This design was run with modified .lib files in place of the original ASAP7 PDK's. Gate delays, capacitances and power were changed (see the excerpt below), so these are not the results of the original ASAP7. The PDK's .lef, .gds and wire RC files are unchanged.

[src/rtl/fetch_ctrl_if.sv]
// Instruction-memory request/acknowledge bus between fetch_ctrl (master) and memory (slave).
interface fetch_ctrl_if #(
   parameter int PC_W    = 36,
   parameter int INSTR_W = 36
);
   logic               o_imem_req;
   logic [PC_W-1:0]    o_imem_addr;
   logic               i_imem_ack;
   logic [INSTR_W-1:0] i_imem_data;

   modport master (output o_imem_req, o_imem_addr, input i_imem_ack, i_imem_data);
   modport slave  (input o_imem_req, o_imem_addr, output i_imem_ack, i_imem_data);
endinterface

[src/rtl/fetch_ctrl.sv]
// Instruction-fetch sequencer: owns the PC, fetches over a req/ack bus and presents one instruction to decode.
// Optional macro FETCH_CTRL_PERF_EN adds consumed-instruction and stall-cycle counters.
module fetch_ctrl #(
   parameter int              PC_W     = 36,
   parameter int              INSTR_W  = 36,
   parameter logic [PC_W-1:0] RESET_PC = '0,
   parameter int              MAX_WAIT = 15
) (
   input  logic               i_clk,
   input  logic               i_rst,
   input  logic               i_stall,
   input  logic               i_redirect,
   input  logic [PC_W-1:0]    i_redirect_pc,
   input  logic               i_halt,
   fetch_ctrl_if.master       imem,
   output logic [PC_W-1:0]    o_pc,
   output logic [INSTR_W-1:0] o_instr,
   output logic [PC_W-1:0]    o_instr_pc,
   output logic               o_instr_valid,
   output logic               o_halted,
`ifdef FETCH_CTRL_PERF_EN
   output logic [31:0]        o_fetch_count,
   output logic [31:0]        o_stall_count,
`endif
   output logic               o_fault
);

   localparam int WAIT_W = (MAX_WAIT < 2) ? 1 : $clog2(MAX_WAIT + 1);

   typedef enum logic [2:0] {
      BOOT   = 3'd0,
      FETCH  = 3'd1,
      ISSUE  = 3'd2,
      HALTED = 3'd3,
      FAULT  = 3'd4
   } state_t;

   state_t             state_q, state_d;
   logic [PC_W-1:0]    pc_q, pc_d;
   logic [INSTR_W-1:0] instr_q, instr_d;
   logic [PC_W-1:0]    instr_pc_q, instr_pc_d;
   logic               valid_q, valid_d;
   logic [WAIT_W-1:0]  wait_q, wait_d;

   always_ff @(posedge i_clk) begin
      if (i_rst) begin
         state_q    <= BOOT;
         pc_q       <= RESET_PC;
         instr_q    <= '0;
         instr_pc_q <= '0;
         valid_q    <= 1'b0;
         wait_q     <= '0;
      end else begin
         state_q    <= state_d;
         pc_q       <= pc_d;
         instr_q    <= instr_d;
         instr_pc_q <= instr_pc_d;
         valid_q    <= valid_d;
         wait_q     <= wait_d;
      end
   end

   // Priority in active states: halt, then redirect, then ack/stall.
   always_comb begin
      state_d    = state_q;
      pc_d       = pc_q;
      instr_d    = instr_q;
      instr_pc_d = instr_pc_q;
      valid_d    = valid_q;
      wait_d     = wait_q;
      case (state_q)
         BOOT: begin
            if (i_halt) begin
               state_d = HALTED;
            end else if (i_redirect) begin
               pc_d    = i_redirect_pc;
               state_d = FETCH;
               wait_d  = '0;
            end else begin
               state_d = FETCH;
               wait_d  = '0;
            end
         end
         FETCH: begin
            if (i_halt) begin
               state_d = HALTED;
               valid_d = 1'b0;
            end else if (i_redirect) begin
               pc_d    = i_redirect_pc;
               wait_d  = '0;
            end else if (imem.i_imem_ack) begin
               instr_d    = imem.i_imem_data;
               instr_pc_d = pc_q;
               valid_d    = 1'b1;
               state_d    = ISSUE;
            end else if (wait_q == WAIT_W'(MAX_WAIT - 1)) begin
               state_d = FAULT;
            end else begin
               wait_d = wait_q + WAIT_W'(1);
            end
         end
         ISSUE: begin
            if (i_halt) begin
               state_d = HALTED;
               valid_d = 1'b0;
            end else if (i_redirect) begin
               pc_d    = i_redirect_pc;
               valid_d = 1'b0;
               state_d = FETCH;
               wait_d  = '0;
            end else if (i_stall) begin
               state_d = ISSUE;
            end else begin
               pc_d    = pc_q + PC_W'(1);
               valid_d = 1'b0;
               state_d = FETCH;
               wait_d  = '0;
            end
         end
         HALTED: state_d = HALTED;
         FAULT:  state_d = FAULT;
         default: begin
            state_d = FAULT;
            valid_d = 1'b0;
         end
      endcase
   end

`ifdef FETCH_CTRL_PERF_EN
   logic [31:0] fetch_cnt_q, fetch_cnt_d;
   logic [31:0] stall_cnt_q, stall_cnt_d;

   always_ff @(posedge i_clk) begin
      if (i_rst) begin
         fetch_cnt_q <= 32'd0;
         stall_cnt_q <= 32'd0;
      end else begin
         fetch_cnt_q <= fetch_cnt_d;
         stall_cnt_q <= stall_cnt_d;
      end
   end

   // A consume is an unstalled ISSUE cycle not pre-empted by halt or redirect.
   always_comb begin
      fetch_cnt_d = fetch_cnt_q;
      stall_cnt_d = stall_cnt_q;
      if (state_q == ISSUE && !i_halt && !i_redirect && !i_stall) begin
         fetch_cnt_d = fetch_cnt_q + 32'd1;
      end else begin
         fetch_cnt_d = fetch_cnt_q;
      end
      if (state_q == ISSUE && i_stall) begin
         stall_cnt_d = stall_cnt_q + 32'd1;
      end else begin
         stall_cnt_d = stall_cnt_q;
      end
   end

   assign o_fetch_count = fetch_cnt_q;
   assign o_stall_count = stall_cnt_q;
`endif

   assign imem.o_imem_req  = (state_q == FETCH);
   assign imem.o_imem_addr = pc_q;
   assign o_pc             = pc_q;
   assign o_instr          = instr_q;
   assign o_instr_pc       = instr_pc_q;
   assign o_instr_valid    = valid_q;
   assign o_halted         = (state_q == HALTED);
   assign o_fault          = (state_q == FAULT);

endmodule

[src/flat_wrapper.sv]
// flat-port wrapper written by rule: the top's interface ports become plain ports
module fetch_ctrl_flat 
#(
   parameter int              PC_W     = 36,
   parameter int              INSTR_W  = 36,
   parameter logic [PC_W-1:0] RESET_PC = '0,
   parameter int              MAX_WAIT = 15
)
  (i_clk, i_rst, i_stall, i_redirect, i_redirect_pc, i_halt, o_pc, o_instr, o_instr_pc, o_instr_valid, o_halted, o_fault, imem_o_imem_req, imem_o_imem_addr, imem_i_imem_ack, imem_i_imem_data);
  fetch_ctrl_if #(.PC_W(PC_W), .INSTR_W(INSTR_W)) imem_i ();
  input  logic i_clk;
  input  logic i_rst;
  input  logic i_stall;
  input  logic i_redirect;
  input  logic [PC_W-1:0] i_redirect_pc;
  input  logic i_halt;
  output logic [PC_W-1:0] o_pc;
  output logic [INSTR_W-1:0] o_instr;
  output logic [PC_W-1:0] o_instr_pc;
  output logic o_instr_valid;
  output logic o_halted;
  output logic o_fault;
  output wire logic [$bits(imem_i.o_imem_req)-1:0] imem_o_imem_req;
  output wire logic [$bits(imem_i.o_imem_addr)-1:0] imem_o_imem_addr;
  input wire logic [$bits(imem_i.i_imem_ack)-1:0] imem_i_imem_ack;
  input wire logic [$bits(imem_i.i_imem_data)-1:0] imem_i_imem_data;
  assign imem_o_imem_req = imem_i.o_imem_req;
  assign imem_o_imem_addr = imem_i.o_imem_addr;
  assign imem_i.i_imem_ack = imem_i_imem_ack;
  assign imem_i.i_imem_data = imem_i_imem_data;
  fetch_ctrl #(.PC_W(PC_W), .INSTR_W(INSTR_W), .RESET_PC(RESET_PC), .MAX_WAIT(MAX_WAIT)) u_core (.i_clk(i_clk), .i_rst(i_rst), .i_stall(i_stall), .i_redirect(i_redirect), .i_redirect_pc(i_redirect_pc), .i_halt(i_halt), .imem(imem_i), .o_pc(o_pc), .o_instr(o_instr), .o_instr_pc(o_instr_pc), .o_instr_valid(o_instr_valid), .o_halted(o_halted), .o_fault(o_fault));
endmodule
[config.mk]
export PLATFORM = asap7
export DESIGN_NAME = fetch_ctrl_flat
export DESIGN_NICKNAME = d
export VERILOG_FILES = /design/src/rtl/fetch_ctrl_if.sv /design/src/rtl/fetch_ctrl.sv /design/src/flat_wrapper.sv
export SDC_FILE = /design/constraint.sdc
export NUM_CORES = 1
export LEC_CHECK = 0
export ABC_AREA = 0
export ABC_CLOCK_PERIOD_IN_PS = 1550
export BUFFER_PORTS_ARGS = -buffer_cell BUFx2_ASAP7_75t_R
export CORE_MARGIN = 1.2
export CORE_UTILIZATION = 58
export CORNER = WC
export DETAILED_ROUTE_END_ITERATION = 10
export PLACE_DENSITY = 0.88
export SYNTH_ARGS = -nofsm -noshare
export SYNTH_HDL_FRONTEND = slang
export SYNTH_SLANG_ARGS = --single-unit
export WC_NLDM_LIB_FILES = /design/modified/asap7sc7p5t_AO_RVT_SS_nldm_211120.lib /design/modified/asap7sc7p5t_INVBUF_RVT_SS_nldm_220122.lib /design/modified/asap7sc7p5t_OA_RVT_SS_nldm_211120.lib /design/modified/asap7sc7p5t_SIMPLE_RVT_SS_nldm_211120.lib /design/modified/asap7sc7p5t_SEQ_RVT_SS_nldm_220123.lib
[constraint.sdc]
# times in ps, capacitances in fF
create_clock -name i_clk -period 1550 [get_ports i_clk]
set_input_delay 232.5 -clock i_clk [delete_from_list [all_inputs] [get_ports i_clk]]
set_output_delay 232.5 -clock i_clk [all_outputs]
set_load 3 [all_outputs]
[asap7_excerpts/config.mk]
# From asap7/config.mk (excerpt)
# A value set with ?= is a default, which the design's own settings replace.
export DONT_USE_CELLS          = *x1p*_ASAP7* *xp*_ASAP7*
export DONT_USE_CELLS          += SDF* ICG*
export IO_PLACER_H             ?= M4
export IO_PLACER_V             ?= M5
export MIN_ROUTING_LAYER       ?= M2
export MIN_CLK_ROUTING_LAYER   ?= M4
export MAX_ROUTING_LAYER       ?= M7
[asap7_excerpts/tech.lef]
# From asap7/lef/asap7_tech_1x_201209.lef (excerpt)
LAYER M1
  TYPE ROUTING ;
  DIRECTION VERTICAL ;
  PITCH 0.036 ;
  WIDTH 0.018 ;
END M1
LAYER M2
  TYPE ROUTING ;
  DIRECTION HORIZONTAL ;
  WIDTH 0.018 ;
  PITCH 0.045 0.036 ;
END M2
LAYER M3
  TYPE ROUTING ;
  DIRECTION VERTICAL ;
  PITCH 0.036 ;
  WIDTH 0.018 ;
END M3
LAYER M4
  TYPE ROUTING ;
  DIRECTION HORIZONTAL ;
  PITCH 0.048 ;
  WIDTH 0.024 ;
END M4
LAYER M5
  TYPE ROUTING ;
  DIRECTION VERTICAL ;
  PITCH 0.048 ;
  WIDTH 0.024 ;
END M5
LAYER M6
  TYPE ROUTING ;
  DIRECTION HORIZONTAL ;
  PITCH 0.064 ;
  WIDTH 0.032 ;
END M6
LAYER M7
  TYPE ROUTING ;
  DIRECTION VERTICAL ;
  PITCH 0.064 ;
  WIDTH 0.032 ;
  TYPE ROUTING ;
  DIRECTION VERTICAL ;
END M7
# From asap7/lef/asap7sc7p5t_28_R_1x_220121a.lef (excerpt)
SITE asap7sc7p5t
  CLASS CORE ;
  SIZE 0.054 BY 0.270 ;
END asap7sc7p5t
[asap7_excerpts/setRC.tcl]
# From asap7/setRC.tcl (excerpt)
# kohm/um and fF/um, for estimates until the routed wires are extracted.
set_layer_rc -layer M2 -resistance 4.62311E-02 -capacitance 1.84542E-01
set_layer_rc -layer M3 -resistance 3.63251E-02 -capacitance 1.53955E-01
set_layer_rc -layer M4 -resistance 2.03083E-02 -capacitance 1.89434E-01
set_layer_rc -layer M5 -resistance 1.93005E-02 -capacitance 1.71593E-01
set_layer_rc -layer M6 -resistance 1.18619E-02 -capacitance 1.76146E-01
set_layer_rc -layer M7 -resistance 1.25311E-02 -capacitance 1.47030E-01
set_wire_rc -signal -resistance 3.23151E-02 -capacitance 1.73323E-01
set_wire_rc -clock -resistance 5.13971E-02 -capacitance 1.44549E-01
[asap7_excerpts/modified/cells.lib]
/* modified .lib (not the original values) */
/* Excerpt of the modified library that the flow read. It holds, for a selection of cell families,
   the type with the most instances after synthesis (run 1). It also covers part of the worst setup
   path after synthesis (run 1). Delay tables are given for some arcs of that path, cut to the rows
   and columns near its slews and loads. Further tables are examples, with their first few index
   points only. All files have the units and conditions of the first. Everything else is left out.
   */
/* /design/modified/asap7sc7p5t_AO_RVT_SS_nldm_211120.lib (modified) */
library (asap7sc7p5t_AO_RVT_SS_nldm_211120) {
  delay_model : table_lookup;
  capacitive_load_unit (1,ff);
  leakage_power_unit : "1pW";
  time_unit : "1ps";
  voltage_unit : "1V";
  nom_voltage : 0.63;
  lu_table_template (delay_template_7x7_x1) {
    variable_1 : input_net_transition;
    variable_2 : total_output_net_capacitance;
  }
  cell (AO21x1_ASAP7_75t_R) {
    area : 0.08748;
    leakage_power () {
      value : 654.184;
    }
    pin (Y) {
      direction : output;
      function : "(A1 * A2) + (B)";
      timing () {
        related_pin : "A2";
        timing_sense : positive_unate;
        timing_type : combinational;
        cell_rise (delay_template_7x7_x1) {
          index_1 ("80, 160, 320");
          index_2 ("0.72, 1.44");
          values ( \
            "52.4702, 59.1109", \
            "65.9005, 72.7499", \
            "83.8102, 91.3484" \
          );
        }
      }
    }
    pin (A1) {
      direction : input;
      capacitance : 0.684293;
    }
    pin (A2) {
      direction : input;
      capacitance : 0.702575;
    }
    pin (B) {
      direction : input;
      capacitance : 0.703758;
    }
  }
}
/* /design/modified/asap7sc7p5t_INVBUF_RVT_SS_nldm_220122.lib (modified) */
library (asap7sc7p5t_INVBUF_RVT_SS_nldm_211120) {
  lu_table_template (delay_template_7x7_x1) {
    variable_1 : input_net_transition;
    variable_2 : total_output_net_capacitance;
  }
  power_lut_template (power_template_7x7_x1) {
    variable_1 : input_transition_time;
    variable_2 : total_output_net_capacitance;
  }
  cell (BUFx2_ASAP7_75t_R) {
    area : 0.0729;
    leakage_power () {
      value : 1206.98;
    }
    pin (Y) {
      direction : output;
      function : "A";
      timing () {
        related_pin : "A";
        timing_sense : positive_unate;
        timing_type : combinational;
        cell_rise (delay_template_7x7_x1) {
          index_1 ("40, 80, 160");
          index_2 ("5.76, 11.52");
          values ( \
            "67.1767, 91.3648", \
            "80.7843, 105.143", \
            "99.5627, 124.068" \
          );
        }
      }
      internal_power () {
        related_pin : "A";
        rise_power (power_template_7x7_x1) {
          index_1 ("5, 10, 20");
          index_2 ("1.44, 2.88");
          values ( \
            "0.191708, 0.200439", \
            "0.189057, 0.197497", \
            "0.183226, 0.190378" \
          );
        }
      }
    }
    pin (A) {
      direction : input;
      capacitance : 0.72936;
    }
  }
  cell (INVx1_ASAP7_75t_R) {
    area : 0.04374;
    leakage_power () {
      value : 353.579;
    }
    pin (Y) {
      direction : output;
      function : "!A";
      timing () {
        related_pin : "A";
        timing_sense : negative_unate;
        timing_type : combinational;
        cell_rise (delay_template_7x7_x1) {
          index_1 ("5, 10");
          index_2 ("0.72, 1.44");
          values ( \
            "16.6925, 24.5671", \
            "19.6652, 27.5942" \
          );
        }
      }
    }
    pin (A) {
      direction : input;
      capacitance : 0.71767;
    }
  }
}
/* /design/modified/asap7sc7p5t_OA_RVT_SS_nldm_211120.lib (modified) */
library (asap7sc7p5t_OA_RVT_SS_nldm_211120) {
  lu_table_template (delay_template_7x7_x1) {
    variable_1 : input_net_transition;
    variable_2 : total_output_net_capacitance;
  }
  power_lut_template (power_template_7x7_x1) {
    variable_1 : input_transition_time;
    variable_2 : total_output_net_capacitance;
  }
  cell (OA211x2_ASAP7_75t_R) {
    area : 0.11664;
    leakage_power () {
      value : 1391.73;
    }
    pin (Y) {
      direction : output;
      function : "(A1 * B * C) + (A2 * B * C)";
      timing () {
        related_pin : "A1";
        timing_sense : positive_unate;
        timing_type : combinational;
        cell_rise (delay_template_7x7_x1) {
          index_1 ("5, 10, 20");
          index_2 ("1.44, 2.88, 5.76");
          values ( \
            "65.4526, 76.74, 95.6342", \
            "67.853, 79.1127, 98.0298", \
            "72.9761, 84.2686, 103.153" \
          );
        }
      }
      internal_power () {
        related_pin : "C";
        when : "(!A1 * A2 * B)";
        rise_power (power_template_7x7_x1) {
          index_1 ("5, 10");
          index_2 ("1.44, 2.88, 5.76");
          values ( \
            "0.165835, 0.17018, 0.176359", \
            "0.165055, 0.169413, 0.17565" \
          );
        }
      }
    }
    pin (A1) {
      direction : input;
      capacitance : 0.443468;
    }
    pin (A2) {
      direction : input;
      capacitance : 0.471775;
    }
    pin (B) {
      direction : input;
      capacitance : 0.357643;
    }
    pin (C) {
      direction : input;
      capacitance : 0.367653;
    }
  }
}
/* /design/modified/asap7sc7p5t_SIMPLE_RVT_SS_nldm_211120.lib (modified) */
library (asap7sc7p5t_SIMPLE_RVT_SS_nldm_211120) {
  lu_table_template (delay_template_7x7_x1) {
    variable_1 : input_net_transition;
    variable_2 : total_output_net_capacitance;
  }
  cell (AND3x1_ASAP7_75t_R) {
    area : 0.08748;
    leakage_power () {
      value : 829.29;
    }
    pin (Y) {
      direction : output;
      function : "(A * B * C)";
    }
    pin (A) {
      direction : input;
      capacitance : 0.625482;
    }
    pin (B) {
      direction : input;
      capacitance : 0.582692;
    }
    pin (C) {
      direction : input;
      capacitance : 0.581791;
    }
  }
  cell (AND4x1_ASAP7_75t_R) {
    area : 0.10206;
    pin (Y) {
      direction : output;
      function : "(A * B * C * D)";
      timing () {
        related_pin : "D";
        timing_sense : positive_unate;
        timing_type : combinational;
        cell_rise (delay_template_7x7_x1) {
          index_1 ("20, 40");
          index_2 ("0.72, 1.44, 2.88");
          values ( \
            "68.2493, 77.8314, 93.9778", \
            "73.1926, 82.7242, 98.8219" \
          );
        }
      }
    }
    pin (A) {
      direction : input;
      capacitance : 0.63049;
    }
    pin (B) {
      direction : input;
      capacitance : 0.582473;
    }
    pin (C) {
      direction : input;
      capacitance : 0.578332;
    }
    pin (D) {
      direction : input;
      capacitance : 0.600188;
    }
  }
  cell (NAND2x1_ASAP7_75t_R) {
    area : 0.08748;
    leakage_power () {
      value : 407.96;
    }
    pin (Y) {
      direction : output;
      function : "(!A) + (!B)";
      timing () {
        related_pin : "B";
        timing_sense : negative_unate;
        timing_type : combinational;
        cell_rise (delay_template_7x7_x1) {
          index_1 ("20, 40, 80, 160");
          index_2 ("2.88, 5.76, 11.52");
          values ( \
            "35.3723, 56.1188, 97.0538", \
            "43.537, 64.1894, 105.015", \
            "58.4143, 80.7906, 121.588", \
            "79.402, 110.094, 155.8" \
          );
        }
      }
    }
    pin (A) {
      direction : input;
      capacitance : 0.860156;
    }
    pin (B) {
      direction : input;
      capacitance : 0.859733;
    }
  }
  cell (NOR2x1_ASAP7_75t_R) {
    area : 0.08748;
    leakage_power () {
      value : 676.265;
    }
    pin (Y) {
      direction : output;
      function : "(!A * !B)";
      timing () {
        related_pin : "A";
        timing_sense : negative_unate;
        timing_type : combinational;
        cell_rise (delay_template_7x7_x1) {
          index_1 ("5, 10, 20");
          index_2 ("0.72, 1.44, 2.88");
          values ( \
            "17.2914, 23.0576, 34.4639", \
            "19.3152, 25.1241, 36.5774", \
            "22.8187, 28.671, 40.194" \
          );
        }
      }
    }
    pin (A) {
      direction : input;
      capacitance : 1.14705;
    }
    pin (B) {
      direction : input;
      capacitance : 1.1659;
    }
  }
  cell (OR2x2_ASAP7_75t_R) {
    area : 0.08748;
    leakage_power () {
      value : 862.436;
    }
    pin (Y) {
      direction : output;
      function : "(A) + (B)";
      timing () {
        related_pin : "A";
        timing_sense : positive_unate;
        timing_type : combinational;
        cell_rise (delay_template_7x7_x1) {
          index_1 ("5, 10");
          index_2 ("1.44, 2.88");
          values ( \
            "42.9376, 51.6715", \
            "46.0372, 54.7628" \
          );
        }
      }
    }
    pin (A) {
      direction : input;
      capacitance : 0.539259;
    }
    pin (B) {
      direction : input;
      capacitance : 0.554976;
    }
  }
}
/* /design/modified/asap7sc7p5t_SEQ_RVT_SS_nldm_220123.lib (modified) */
library (asap7sc7p5t_SEQ_RVT_SS_nldm_220123) {
  lu_table_template (delay_template_7x7) {
    variable_1 : input_net_transition;
    variable_2 : total_output_net_capacitance;
  }
  power_lut_template (passive_power_template_7x1) {
    variable_1 : input_transition_time;
  }
  cell (DFFHQNx1_ASAP7_75t_R) {
    area : 0.2916;
    leakage_power () {
      value : 1196.33;
    }
    pin (QN) {
      direction : output;
      function : "IQN";
      timing () {
        related_pin : "CLK";
        timing_sense : non_unate;
        timing_type : rising_edge;
        cell_rise (delay_template_7x7) {
          index_1 ("5, 10");
          index_2 ("0.72, 1.44");
          values ( \
            "75.0939, 83.4228", \
            "77.0635, 85.3868" \
          );
        }
      }
    }
    pin (CLK) {
      direction : input;
      capacitance : 0.558298;
      internal_power () {
        when : "(!D * !QN)";
        fall_power (passive_power_template_7x1) {
          index_1 ("5, 10, 20");
          values ( \
            "0.496432, 0.494119, 0.489612" \
          );
        }
      }
    }
    pin (D) {
      direction : input;
      capacitance : 0.655908;
    }
    ff (IQN,IQNN) {
      clocked_on : "CLK";
      next_state : "!D";
    }
  }
}
The following results are with the modified .lib, not the original.
Word level (Yosys, flattened, before mapping) --
Cells that the tools add are included. Widths: inputs -> output; s select.
Storage, ports and cells: flip-flop bits (word level) 116, logic and storage cells 69, bits of input ports 78, output and inout bits 148
Cells by class: equality and inequality tests 17, reduce and logical (&&, ||, !) cells 10, bitwise logic cells 3, $add $sub $neg 2, muxes and demuxes 31
Operators by type and width (number):
- $mux 36 | 5
- $pmux 36 s2 | 1
- $add 36x1->36 const B | 1
- $mux 4 | 8
- $mux 3 | 6
- $ne 3x3->1 const B | 4
- $pmux 3 s4 | 1
- $pmux 4 s3 | 1
- $ne 2x2->1 const B | 4
- $reduce_and 4->1 | 2
- $reduce_and 7->1 | 1
- $eq 3x2->1 const B | 2
- $mux 1 | 6
- $reduce_and 5->1 | 1
- $add 4x1->4 const B | 1
- $eq 4x4->1 const B | 1
- $mux 2 | 2
- $ne 4x2->1 const B | 1
- $ne 4x4->1 const B | 1
- $eq 3x1->1 const B | 1
- $eq 3x3->1 const B | 1
- $logic_not 3->1 | 1
- $ne 3x2->1 const B | 1
- $not 1->1 | 3
- other kinds (7) | 7

Longest topological paths before layout --
Gate-level depths: netlist (run 1).
depth in word-level cells 6, depth in mapped cells 9, mapped depth without buffers 5

Worst setup path before layout (run 1) --
Ideal clock, no wire load.
path type input to register, from input port i_redirect, to register u_core.pc_q[35] (netlist: u_core.imem.o_imem_addr[35]), library setup time 32.5 ps, data arrival time 746.3 ps, cell stages on the path 8, buffers on the path 4, data required time 1517.5 ps, slack 771.2 ps, cells stage by stage BUFx3 AO21x1 BUFx2 NAND2x1 BUFx2 BUFx2 AO21x1 AND4x1
Between the ends: cells in the longest elaborated chain, start to end 3, elaborated cells between the ends (all ways) 6, those cells by class eq/ne: 2; mux: 3; reduce/logical: 1
Ends and longest elaborated chain:
- start, declared | RTL line flat_wrapper.sv:14 | input logic i_redirect;
- $mux 36 | RTL line fetch_ctrl.sv:106 | end else if (i_redirect) begin
- $mux 36 | RTL line fetch_ctrl.sv:103 | if (i_halt) begin
- $pmux 36 s2 | RTL line fetch_ctrl.sv:71 | case (state_q)
- end signal, assigned | RTL line fetch_ctrl.sv:55 | pc_q <= pc_d;
- end, declared | RTL line fetch_ctrl.sv:39 | logic [PC_W-1:0] pc_q, pc_d;
Several ways; a longest one is shown, not always the timed one. The select of a mux whose other input is x is not followed. A chain may end at the register's enable or synchronous reset.

Final worst setup path (run 1) --
from register u_core.state_q[2], to register u_core.pc_q[23] (netlist: u_core.imem.o_imem_addr[23])
Between the ends: cells in the longest elaborated chain, start to end 4, elaborated cells between the ends (all ways) 11, those cells by class eq/ne: 6; mux: 1; reduce/logical: 4
Ends and longest elaborated chain:
- start, declared | RTL line fetch_ctrl.sv:38 | state_t state_q, state_d;
- start signal, assigned | RTL line fetch_ctrl.sv:54 | state_q <= state_d;
- $eq 3x1->1 or $logic_not 3->1 (tied branches) | RTL line fetch_ctrl.sv:71
- $reduce_or 2->1 (no line)
- $ne 2x2->1 (no line) (tied with other cells)
- $reduce_and 5->1 (no line)
Several ways; a longest one is shown, not always the timed one.

Use of the excerpt's cells after synthesis (run 1) --
Cells by type:
- BUFx2 | number 163, area of all instances 11.883 um2
- INVx1 | number 131, area of all instances 5.730 um2
- DFFHQNx1 | number 116, area of all instances 33.826 um2
- OA211x2 | number 88, area of all instances 10.264 um2
- NAND2x1 | number 56, area of all instances 4.899 um2
- OR2x2 | number 48, area of all instances 4.199 um2
- AO21x1 | number 35, area of all instances 3.062 um2
- AND3x1 | number 14, area of all instances 1.225 um2
- AND4x1 | number 12, area of all instances 1.225 um2
- NOR2x1 | number 9, area of all instances 0.787 um2
- types not in the excerpt (25) | number 177, area of all instances 20.120 um2
- total | number 849, area of all instances 97.219 um2

Slew, load and delay along the worst setup path after synthesis (run 1) --
Ideal clock, no wire load.
Launch: path type input to register, input arrival 232.5 ps
Arcs:
- BUFx3 | arc A->Y, transitions fall->fall, input transition 0.0 ps, load capacitance 7.52 fF, arc delay 45.9 ps, output arrival 278.4 ps
- AO21x1 | arc B->Y, transitions fall->fall, input transition 41.7 ps, load capacitance 0.73 fF, arc delay 49.5 ps, output arrival 327.9 ps
- BUFx2 | arc A->Y, transitions fall->fall, input transition 21.4 ps, load capacitance 6.28 fF, arc delay 61.5 ps, output arrival 389.4 ps
- NAND2x1 | arc B->Y, transitions fall->rise, input transition 49.4 ps, load capacitance 4.82 fF, arc delay 61.2 ps, output arrival 450.7 ps
- BUFx2 | arc A->Y, transitions rise->rise, input transition 90.7 ps, load capacitance 6.05 fF, arc delay 84.5 ps, output arrival 535.2 ps
- BUFx2 | arc A->Y, transitions rise->rise, input transition 64.8 ps, load capacitance 9.08 fF, arc delay 89.6 ps, output arrival 624.8 ps
- AO21x1 | arc A2->Y, transitions rise->rise, input transition 91.2 ps, load capacitance 0.60 fF, arc delay 53.2 ps, output arrival 678.1 ps
- AND4x1 | arc D->Y, transitions rise->rise, input transition 23.3 ps, load capacitance 0.66 fF, arc delay 68.2 ps, output arrival 746.3 ps
End of the path: data arrival time 746.3 ps, data required time 1517.5 ps, slack 771.2 ps

The following results are with the modified .lib, not the original.
==> summary.txt, run 1 <==
Synthesis
  – Yosys warning total: 1
  – Seq/Total Area, Yosys: 34.8%
  – Synth top area share: 34.8%
  – Synthesized Nets: 927
  – Synth Register Bits: 116
  – Synth Area per Inst: 0.115 um2
  – Mapped cell area: 97.2 um2
  – Instance count of the mapped netlist: 849
  – Dominant cell type by area after synthesis: DFFHQNx1
  – Top cells by area, synth: DFFHQNx1 35%, BUFx2 12%, OA211x2 11%, INVx1 5.9%, NAND2x1 5.0%
  – Synth unique cells: 35

Pwr
  – Power per cell area: 2100 nW/um2
  – VDD IR-drop max: 0.897 mV
  – Final Total Pwr: 231 uW
  – Leakage: 784 nW

Critical path
  – CP bufs+invs: 1
  – Crit-path cells: OA211x2 > NAND2x1 > BUFx3 > OR5x1 > AND5x1
  – WP data arrival: 1010 ps
  – Kind of start point of the critical path: flip-flop
  – Worst Setup End Kind: flip-flop
  – Max Fanout on Critical Path: 34
  – Setup CP Type: flip-flop to flip-flop
  – CP max-delay cell: OA211x2
  – Largest stage delay, worst path: 247 ps
  – Req. time, crit path: 1709 ps
  – CP delay by family, top: simple AND/OR/NAND/NOR gates

Floorplan
  – Initial core utilization: 59.6%
  – Core Region: 163 um2
  – Die width: 15.3 um
  – # rows: 47
  – # IOs: 226
  – Die Area: 236 um2
  – Die span in y: 15.3 um

STA
  – Max Clock Freq: 1170 MHz
  – Fin. Hold Viols: 0
  – Period Utilization, post-route: 54.9%
  – Min cycle time layout: 851 ps
  – Max-slew violation count: 0
  – Final Setup Violations: 0
  – Setup TNS: 0 ps
  – Slew headroom: 13.4%
  – Actual slew at the worst max-slew pin: 277 ps
  – RSZ-0062 raised after global routing: no
  – Worst Clk Skew: 14.3 ps

Clocking
  – Clock root buffer: BUFx4
  – Worst skew pair latency: 195 ps
  – Clock Pin Slew Worst Setup and Hold Paths: 34 ps
  – Num CTS Buffers: 17
  – Clk buf depth: 2
  – Post-CTS Resized: 0
  – TritonCTS clock tree: built
  – Clk sinks: 116
  – H-Tree Depth: 4
  – Post-CTS Hold Fix Bufs: 0
  – Postcts setup bufs: 0

Final layout
  – Commonest non-fill, non-tap cell in the layout: BUFx2
  – ANT cells: 0
  – Layout Nets: 1,013
  – Layout cell share with drive strength beyond 1: 46.5%
  – Most frequent cells in the layout: 231 x BUFx2, 132 x INVx1, 116 x DFFHQNx1, 88 x OA211x2, 56 x NAND2x1
  – Layout area overhead: 13.2%

Flow run
  – Max cap viols: 0

Global route
  – Vias in the first global route: 6,907
  – Gr usage total: 11.2%
  – Global-route wire length before repair: 3.39 mm
  – Largest net degree at the start of global routing: 69
  – GRT overflow: 0

Detailed routing
  – Iteration-0 DRC Markers: 239
  – Vias after detailed routing: 7,531
  – Vias per cell: 7.23
  – DRT Pass-1 Iters: 6
  – Aggregate routed wire length: 2.21 mm
  – Routed Antenna Nets: 0
  – DRC Markers: 0
  – WL per Instance: 2.12 um

Place
  – Routability cong.: 0.566
  – Port bufs: 225
  – DPL Wire Length: 1.60 mm

Worst hold path
  – Hold crit path type: primary input to flip-flop

Status
  – Status: finished clean
## per-layer routing
| layer | part of all wire [%] | global-route usage, % | wire length (um) |
|---|---|---|---|
| M2 | 36 | 25.8 | 787 |
| M3 | 44 | 20.3 | 969 |
| M4 | 15 | 4.82 | 328 |
| M5 | 5.6 | 4.25 | 124 |
| M6 | 0.045 | 0 | 1 |
| M7 | 0 | 0 | 0 |
## stage by stage
stage          hold WS (ps)  utilization [%]  area [um2]  setup slack, ps  instances
6_report                107             67.5         110              699       1042
5_1_grt                98.9             67.5         110              682       1042
4_1_cts                 102             67.5         110              713       1042
3_5_place_dp            121             64.3         105              615       1010
3_3_place_gp            118             64.3         105              621       1010
2_1_floorplan           112                -        97.2              771        849
## power by group
| part | total, mW | switching [mW] | internal (mW) |
|---|---|---|---|
| Clock | 0.106 | 0.0354 | 0.0708 |
| Combinational | 0.0386 | 0.0194 | 0.0186 |
| Sequential | 0.0858 | 0.00395 | 0.0818 |
| Total | 0.231 | 0.0587 | 0.171 |
## state kept, by name, indices dropped and copies added (netlist names)
signal                   flops
u_core.imem.o_imem_addr     36
u_core.o_instr              36
u_core.o_instr_pc           36
u_core.wait_q                4
u_core.state_q               3
u_core.o_instr_valid         1
## logic make-up after synthesis
group / count (synthesis) / synth area share [%]
AND/OR/NAND/NOR: 240 / 23.2
flip-flops: 116 / 34.8
AO/OA/AOI/OAI: 194 / 23.4
buffers and inverters: 299 / 18.6
## worst reg2reg max path: cells and delay by family (launching register included)
family | cells | stage delay [ps]
buffers and inverters | 1 | 139
and+or+nand+nor | 3 | 281
AOI/OAI and AO/OA | 1 | 248
DFF | 1 | 148
## final timing paths
check / from / end / slack [ps] / cells after the start
setup / recovery: u_core.state_q[2] / u_core.imem.o_imem_addr[23] / 699 / 5
hold / removal: i_redirect_pc[5] / u_core.imem.o_imem_addr[5] / 107 / 3
hold reg to reg: u_core.imem.o_imem_addr[13] / u_core.imem.o_imem_addr[13] / 125 / 1
setup reg to reg: u_core.state_q[2] / u_core.imem.o_imem_addr[23] / 699 / 5
## synthesized netlist by cell type (all sizes together)
library cell / n
AOI221: 3
AND3: 14
NOR3: 4
OA31: 5
OA21: 16
NAND2: 56
AO32: 9
OA221: 1
OR3: 43
AND2: 7
OAI22: 2
AND5: 5
OR4: 30
AOI22: 1
NAND3: 2
AOI21: 17
AO21: 35
OR2: 48
AOI211: 4
NOR2: 9
OAI21: 8
AO22: 1
OA22: 1
INV: 131
AO221: 1
DFFHQN: 116
OA211: 88
AND4: 12
OR5: 10
AO33: 2
BUF: 168
## cell type report
| cell class | count | area (um2) |
|---|---|---|
| clock buffer | 24 | 4.62 |
| clock inverter | 8 | 0.569 |
| fill | 851 | 53.0 |
| inverter | 131 | 5.76 |
| multi-input combinational | 434 | 45.3 |
| sequential | 116 | 33.8 |
| tap | 94 | 2.74 |
| timing repair buffer | 235 | 17.2 |
Note: power is estimated with default switching activity, not from simulation.
==> inputs of run 2 (changes only) <==
--- a/config.mk
+++ b/config.mk
@@ -5,14 +5,14 @@
 export SDC_FILE = /design/constraint.sdc
 export NUM_CORES = 1
 export LEC_CHECK = 0
-export ABC_AREA = 0
-export ABC_CLOCK_PERIOD_IN_PS = 1550
+export ABC_AREA = 1
+export ABC_CLOCK_PERIOD_IN_PS = 700
 export BUFFER_PORTS_ARGS = -buffer_cell BUFx2_ASAP7_75t_R
 export CORE_MARGIN = 1.2
-export CORE_UTILIZATION = 58
+export CORE_UTILIZATION = 49
 export CORNER = WC
 export DETAILED_ROUTE_END_ITERATION = 10
-export PLACE_DENSITY = 0.88
+export PLACE_DENSITY = 0.79
 export SYNTH_ARGS = -nofsm -noshare
 export SYNTH_HDL_FRONTEND = slang
 export SYNTH_SLANG_ARGS = --single-unit
==> constraint.sdc (replaced) <==
# times in ps, capacitances in fF
create_clock -name i_clk -period 700 [get_ports i_clk]
set_input_delay 105 -clock i_clk [delete_from_list [all_inputs] [get_ports i_clk]]
set_output_delay 105 -clock i_clk [all_outputs]
set_load 3 [all_outputs]
The following results are with the modified .lib, not the original.
==> run 2 against run 1 <==
Compared with the run above: synthesized cell count grew 4.8%; critical path depth rose by 4; final cell count up 21%; design area grew 18%; routed wire length grew 7.1%; largest cell class unchanged; die area rose by 23%.
==> summary.txt, run 2 <==
Floorplan
  – # rows: 53 (was 47)
  – Die width: 17.0 um (was 15.3 um)
  – Die span in y: 17.0 um (was 15.3 um)
  – Initial core utilization: 50.2% (was 59.6%)
  – Core Region: 208 um2 (was 163 um2)
  – # IOs: 226 (unchanged)
  – Die Area: 288 um2 (was 236 um2)

Synthesis
  – Seq/Total Area, Yosys: 32.4% (was 34.8%)
  – Top cells by area, synth: DFFHQNx1 32%, AOI21x1 14%, NAND2x1 11%, NOR2x1 6.5%, INVx1 6.3% (was DFFHQNx1 35%, BUFx2 12%, OA211x2 11%, INVx1 5.9%, NAND2x1 5.0%)
  – Most frequent cells after synthesis: 150 x INVx1, 127 x AOI21x1, 127 x NAND2x1 (was 163 x BUFx2, 131 x INVx1, 116 x DFFHQNx1)
  – Synth Flop Type: DFFHQNx1 (unchanged)
  – Synth Area per Inst: 0.117 um2 (was 0.115 um2)
  – Dominant cell type by area after synthesis: DFFHQNx1 (unchanged)
  – Synthesized Nets: 968 (was 927)
  – Synth Register Bits: 116 (unchanged)
  – Synth unique cells: 31 (was 35)
  – Yosys warning total: 1 (unchanged)
  – Synth top area share: 32.4% (was 34.8%)
  – Top-count cell post-synth: INVx1 (was BUFx2)
  – Asr flop ratio synth: 0% (unchanged)
  – Mapped cell area: 104 um2 (was 97.2 um2)
  – Instance count of the mapped netlist: 890 (was 849)

Pwr
  – Leakage: 825 nW (was 784 nW)
  – Final Total Pwr: 578 uW (was 231 uW)
  – Power per cell area: 4450 nW/um2 (was 2100 nW/um2)
  – VDD IR-drop max: 1.93 mV (was 0.897 mV)

Critical path
  – CP max-delay cell: DFFHQNx2 (was OA211x2)
  – Largest stage delay, worst path: 139 ps (was 247 ps)
  – CP Launch Point: u_core.state_q[1] (was u_core.state_q[2])
  – Req. time, crit path: 858 ps (was 1709 ps)
  – Kind of start point of the critical path: flip-flop (unchanged)
  – Setup CP Type: flip-flop to flip-flop (unchanged)
  – Worst Setup End Kind: flip-flop (unchanged)
  – CP most frequent cell: NAND2x2
  – WP data arrival: 838 ps (was 1010 ps)
  – Crit-path cells: NAND2x2 > NOR2x2 > NAND2x2 > INVx3 > AND3x4 > INVx13 > BUFx5 > OAI21x1 > AOI21x1 (was OA211x2 > NAND2x1 > BUFx3 > OR5x1 > AND5x1)
  – Max Fanout on Critical Path: 26 (was 34)
  – Reg2reg setup slack: 20 ps (was 699 ps)
  – Worst r2r src: u_core.state_q[1] (was u_core.state_q[2])

Final layout
  – Fin util: 62.5% (was 67.5%)
  – Commonest non-fill, non-tap cell in the layout: BUFx2 (unchanged)
  – Most frequent cells in the layout: 290 x BUFx2, 149 x INVx1, 127 x NAND2x1, 127 x AOI21x1, 115 x DFFHQNx1 (was 231 x BUFx2, 132 x INVx1, 116 x DFFHQNx1, 88 x OA211x2, 56 x NAND2x1)
  – Layout Nets: 1,216 (was 1,013)
  – Filler cell count in the final layout: 1,082 (was 851)
  – Layout area overhead: 24.6% (was 13.2%)
  – ANT cells: 0 (unchanged)
  – Layout cell share with drive strength beyond 1: 32.2% (was 46.5%)

STA
  – RSZ-0062 raised after global routing: no (unchanged)
  – Slew headroom: 20.8% (was 13.4%)
  – Actual slew at the worst max-slew pin: 253 ps (was 277 ps)
  – Max Clock Freq: 1470 MHz (was 1170 MHz)
  – Final Setup Violations: 0 (unchanged)
  – Min cycle time layout: 680 ps (was 851 ps)
  – Setup TNS: 0 ps (unchanged)
  – Period Utilization, post-route: 97.1% (was 54.9%)
  – Worst Clk Skew: 15.4 ps (was 14.3 ps)
  – Final worst setup slack: 20.5 ps (was 699 ps)
  – Min Hold Slack: 5.54 ps (was 107 ps)
  – Fin. Hold Viols: 0 (unchanged)
  – Max-slew violation count: 0 (unchanged)

Global route
  – GRT overflow: 0 (unchanged)
  – Largest net degree at the start of global routing: 77 (was 69)
  – Gr usage total: 9.90% (was 11.2%)
  – Global-route wire length before repair: 3.71 mm (was 3.39 mm)
  – Vias in the first global route: 7,757 (was 6,907)

Detailed routing
  – M4 wire len: 265 um (was 328 um)
  – Iteration-0 DRC Markers: 94 (was 239)
  – Routed Antenna Nets: 0 (unchanged)
  – Vias after detailed routing: 8,107 (was 7,531)
  – DRT Pass-1 Iters: 5 (was 6)
  – WL per Instance: 1.88 um (was 2.12 um)
  – Aggregate routed wire length: 2.37 mm (was 2.21 mm)
  – DRT M2 WL: 904 um (was 787 um)
  – DRC Markers: 0 (unchanged)
  – Vias per cell: 6.45 (was 7.23)
  – DR WL M3: 1.09 mm (was 969 um)

Clocking
  – Worst skew pair latency: 196 ps (was 195 ps)
  – Clk sinks: 116 (unchanged)
  – TritonCTS clock tree: built (unchanged)
  – Num CTS Buffers: 17 (unchanged)
  – Clk buf depth: 2 (unchanged)
  – H-Tree Depth: 4 (unchanged)
  – Clock root buffer: BUFx4 (unchanged)
  – Postcts setup bufs: 0 (unchanged)
  – Clock Pin Slew Worst Setup and Hold Paths: 38 ps (was 34 ps)

Place
  – Routability cong.: 0.582 (was 0.566)
  – Port bufs: 225 (unchanged)
  – DPL Wire Length: 1.80 mm (was 1.60 mm)
  – Setup slack after placement: 26.7 ps (was 615 ps)

Worst hold path
  – Hold crit path type: primary input to flip-flop (unchanged)
  – Hold_sp: i_redirect_pc[12] (was i_redirect_pc[5])

Status
  – Status: finished clean (unchanged)

Flow run
  – Max cap viols: 0 (unchanged)
## run 2: cell count changes after synthesis, sizes merged, moves of 24 or more
| cell | previous run | this run |
|---|---|---|
| AO21 | 35 | 69 |
| AOI21 | 17 | 127 |
| BUF | 168 | 77 |
| INV | 131 | 155 |
| NAND2 | 56 | 130 |
| NAND3 | 2 | 36 |
| NOR2 | 9 | 79 |
| OA211 | 88 | 0 |
| OAI21 | 8 | 55 |
| OR2 | 48 | 3 |
| OR3 | 43 | 1 |
| OR4 | 30 | 0 |
## run 2: area by class of cell
cell class                      instances  area (um2)  area share [%]
Inverter                              155        7.13            5.49
Clock inverter                         12        2.13            1.64
Multi-Input combinational cell        542        56.5            43.5
Clock buffer                           20        3.98            3.07
Sequential cell                       116        33.8            26.1
Tap cell                              106        3.09            2.38
Timing Repair Buffer                  306        23.2            17.9
## run 2: cell families after synthesis
kind of cell	count (synthesis)	synth area share, %
xor gates and xnor gates	3	0.462
AOI/OAI and AO/OA	265	27.8
buffers and inverters	232	13.4
DFF	116	32.4
and+or+nand+nor	274	25.9
## run 2: what timing repair did
item	4_1_cts	5_1_grt
gates resized for setup	0	3
hold buffers	54	0
endpoints found under the hold margin	51	0
endpoints found under the setup margin	0	16
## run 2: critical path, delay by kind of cell (launching register included)
family,cells,cell delay [ps]
buffers and inverters,3,198
flip-flops,1,139
AND/OR/NAND/NOR,4,210
AO/OA/AOI/OAI,2,89
## run 2: stage by stage
| stage | instances | instance area (um2) |
|---|---|---|
| 6_report | 1257 | 130 |
| 5_1_grt | 1257 | 130 |
| 4_1_cts | 1257 | 130 |
| 3_5_place_dp | 1171 | 120 |
| 3_3_place_gp | 1171 | 120 |
| 2_1_floorplan | 890 | 104 |
## run 2: per-layer routing
layer / global-route usage, % / part of all wire (%)
M2: 22.4 / 38
M3: 19.2 / 46
M4: 3.82 / 11
M5: 2.94 / 4.5
M6: 0 / 0
M7: 0 / 0
## run 2: worst paths after layout
kind	endpoint	cells after the start
setup / recovery	u_core.o_instr[16]	9
hold reg to reg	u_core.o_instr_pc[13]	1
hold / removal	u_core.imem.o_imem_addr[12]	5
setup reg to reg	u_core.o_instr[16]	9
## run 2: report_power, final
part | internal (mW) | total, mW | switching [mW]
Clock | 0.146 | 0.241 | 0.0949
Combinational | 0.0623 | 0.136 | 0.0735
Sequential | 0.186 | 0.200 | 0.0144
Total | 0.394 | 0.578 | 0.183
==> inputs of run 3 (changes only) <==
--- a/config.mk
+++ b/config.mk
@@ -12,6 +12,7 @@
 export CORE_UTILIZATION = 49
 export CORNER = WC
 export DETAILED_ROUTE_END_ITERATION = 10
+export MAX_ROUTING_LAYER = M5
 export PLACE_DENSITY = 0.79
 export SYNTH_ARGS = -nofsm -noshare
 export SYNTH_HDL_FRONTEND = slang
The following results are with the modified .lib, not the original.
==> run 3 against run 2 <==
Compared with the run above: design area increased by 0.40%; first-iteration DRC count decreased by 5.3%; count of clock-buffer cells in the layout decreased by 3; register-to-register slack improved by 9 ps; global-route usage increased by 3.3 points; non-clock buffer count increased by 3; clock skew decreased by 1.4 ps; sequential power about the same; sequential share of layout area decreased by 0.12 points; combinational power about the same; sequential cell count unchanged.
==> summary.txt, run 3 (synthesis results as in run 2) <==
Pwr
  – Power per cell area: 4340 nW/um2 (was 4450 nW/um2)
  – VDD IR-drop max: 1.93 mV (about the same)
  – Leakage: 821 nW (was 825 nW)
  – Final Total Pwr: 566 uW (was 578 uW)

Floorplan
  – Die span in y: 17.0 um (unchanged)
  – Die width: 17.0 um (unchanged)
  – # rows: 53 (unchanged)
  – # IOs: 226 (unchanged)
  – Die Area: 288 um2 (unchanged)
  – Initial core utilization: 50.2% (unchanged)
  – Core Region: 208 um2 (unchanged)

Detailed routing
  – Vias after detailed routing: 8,072 (was 8,107)
  – DR WL M3: 1.10 mm (was 1.09 mm)
  – WL per Instance: 1.90 um (was 1.88 um)
  – DRC Markers: 0 (unchanged)
  – DRT M2 WL: 938 um (was 904 um)
  – Routed Antenna Nets: 0 (unchanged)
  – DRT Pass-1 Iters: 4 (was 5)
  – Vias per cell: 6.41 (was 6.45)
  – M4 wire len: 235 um (was 265 um)
  – Iteration-0 DRC Markers: 89 (was 94)
  – Aggregate routed wire length: 2.39 mm (was 2.37 mm)

Worst hold path
  – Hold_sp: imem_i_imem_data[25] (was i_redirect_pc[12])
  – WHS Path Cells: 4 (was 5)
  – Endpoint, Worst Hold: u_core.o_instr[25] (was u_core.imem.o_imem_addr[12])
  – Hold crit path type: primary input to flip-flop (unchanged)

Global route
  – GRT M4 Usage: 2.75% (was 3.82%)
  – M3 usage: 19.9% (was 19.2%)
  – GRT overflow: 0 (unchanged)
  – Gr usage total: 13.2% (was 9.90%)
  – Global route hottest layer: M2 (unchanged)
  – Vias in the first global route: 7,907 (was 7,757)
  – Global-route wire length before repair: 3.79 mm (was 3.71 mm)
  – Largest net degree at the start of global routing: 77 (unchanged)
  – Grt M2 use: 23.3% (was 22.4%)

Critical path
  – Worst Setup End Kind: flip-flop (unchanged)
  – Kind of start point of the critical path: flip-flop (unchanged)
  – Crit-path cells: INVx1 > AND3x1 > NAND3x1 > NAND3x1 > BUFx6f > AOI21x1 > NAND2x1 > NAND2x1 > NOR2x1 (was NAND2x2 > NOR2x2 > NAND2x2 > INVx3 > AND3x4 > INVx13 > BUFx5 > OAI21x1 > AOI21x1)
  – WP data arrival: 833 ps (was 838 ps)
  – Setup CP Type: flip-flop to flip-flop (unchanged)
  – Reg2reg setup slack: 29 ps (was 20 ps)
  – Worst r2r dst: u_core.imem.o_imem_addr[16] (was u_core.o_instr[16])
  – Req. time, crit path: 862 ps (was 858 ps)
  – Reg2reg path depth: 9 (unchanged)
  – Max Fanout on Critical Path: 46 (was 26)
  – Worst r2r src: u_core.state_q[1] (unchanged)
  – CP max-delay cell: BUFx6f (was DFFHQNx2)
  – Largest stage delay, worst path: 122 ps (was 139 ps)

Place
  – Cell Area, Placed: 120 um2 (about the same)
  – Setup slack after placement: 30.5 ps (was 26.7 ps)
  – DPL Wire Length: 1.81 mm (was 1.80 mm)
  – Port bufs: 225 (unchanged)
  – Routability cong.: 0.647 (was 0.582)

STA
  – Final Setup Violations: 0 (unchanged)
  – Slew headroom: 24.5% (was 20.8%)
  – RSZ-0062 raised after global routing: no (unchanged)
  – Actual slew at the worst max-slew pin: 242 ps (was 253 ps)
  – Worst Clk Skew: 14.0 ps (was 15.4 ps)
  – Max-slew violation count: 0 (unchanged)
  – Setup TNS: 0 ps (unchanged)
  – Min cycle time layout: 671 ps (was 680 ps)
  – Fin. Hold Viols: 0 (unchanged)
  – Period Utilization, post-route: 95.8% (was 97.1%)
  – Final worst setup slack: 29.4 ps (was 20.5 ps)
  – Max Clock Freq: 1490 MHz (was 1470 MHz)

Final layout
  – Layout cell share with drive strength beyond 1: 32.3% (was 32.2%)
  – Layout area overhead: 25.1% (was 24.6%)
  – Layout Nets: 1,219 (was 1,216)
  – Filler cell count in the final layout: 1,089 (was 1,082)
  – Fin util: 62.7% (was 62.5%)
  – Post-route cell area: 130 um2 (about the same)
  – ANT cells: 0 (unchanged)
  – Commonest non-fill, non-tap cell in the layout: BUFx2 (unchanged)
  – Most frequent cells in the layout: 293 x BUFx2, 149 x INVx1, 127 x NAND2x1, 127 x AOI21x1, 116 x DFFHQNx1 (was 290 x BUFx2, 149 x INVx1, 127 x NAND2x1, 127 x AOI21x1, 115 x DFFHQNx1)

Clocking
  – Clock Pin Slew Worst Setup and Hold Paths: 38 ps (about the same)
  – Postcts setup bufs: 0 (unchanged)
  – TritonCTS clock tree: built (unchanged)
  – Worst skew pair latency: 195 ps (was 196 ps)
  – Num CTS Buffers: 17 (unchanged)
  – Clock root buffer: BUFx4 (unchanged)
  – Clk sinks: 116 (unchanged)
  – H-Tree Depth: 4 (unchanged)
  – Clk buf depth: 2 (unchanged)

Status
  – Status: finished clean (unchanged)

Flow run
  – Max cap viols: 0 (unchanged)
run 3: cell count changes in the layout (fill, tap and decap cells not counted), moves of 2 or more:
cell	before	now
INVx6	2	4
BUFx10	22	18
INVx5	6	1
BUFx2	290	293
INVx4	1	3
run 3: where the power goes:
group	leakage (nW)	switching, mW	total, mW	internal [mW]
sequential	115	0.0143	0.200	0.186
combinational	647	0.0739	0.137	0.0627
clock	59.3	0.0989	0.229	0.130
total	821	0.187	0.566	0.378
run 3: per-stage QoR:
stage | hold slack, ps | instances
3_3_place_gp | 95.4 | 1171
4_1_cts | 0.206 | 1258
3_5_place_dp | 96.2 | 1171
5_1_grt | 0.653 | 1260
2_1_floorplan | 93.2 | 890
6_report | 8.21 | 1260
run 3: metal layers:
layer  vias to the layer above  part of all wire (%)
M6                           0                     0
M3                         471                    46
M4                         124                   9.8
M5                           0                   4.9
M1                        3281                     -
M7                           -                     0
M2                        4196                    39
run 3: repair_timing:
action	in CTS	in global routing
hold buffers	55	2
endpoints found under the setup margin	0	0
resized for setup	0	0
hold endpoints to repair	52	2
run 3: cell type report:
cell class / instances / area (um2) / share of cell area [%]
Clock buffer: 17 / 3.37 / 2.58
Clock inverter: 15 / 3.09 / 2.37
Inverter: 155 / 7.13 / 5.47
Multi-Input combinational cell: 542 / 56.5 / 43.3
Sequential cell: 116 / 33.8 / 25.9
Tap cell: 106 / 3.09 / 2.37
Timing Repair Buffer: 309 / 23.4 / 17.9
run 3: how the worst max path moves through the flow:
stage                           start                          end  slack [ps]  cells after the start
floorplan           u_core.state_q[2]           u_core.o_instr[10]          68                     10
global placement               i_halt  u_core.imem.o_imem_addr[16]          35                     10
detailed placement             i_halt  u_core.imem.o_imem_addr[16]          30                     10
CTS                 u_core.state_q[1]  u_core.imem.o_imem_addr[16]          32                      9
global route        u_core.state_q[1]  u_core.imem.o_imem_addr[16]           8                      9
finish              u_core.state_q[1]  u_core.imem.o_imem_addr[16]          29                      9
run 3: critical path, delay by kind of cell (launching register included):
family,cells,cell delay [ps]
buf+inv,2,166
simple gates,6,289
compound gates,1,50
flops,1,120
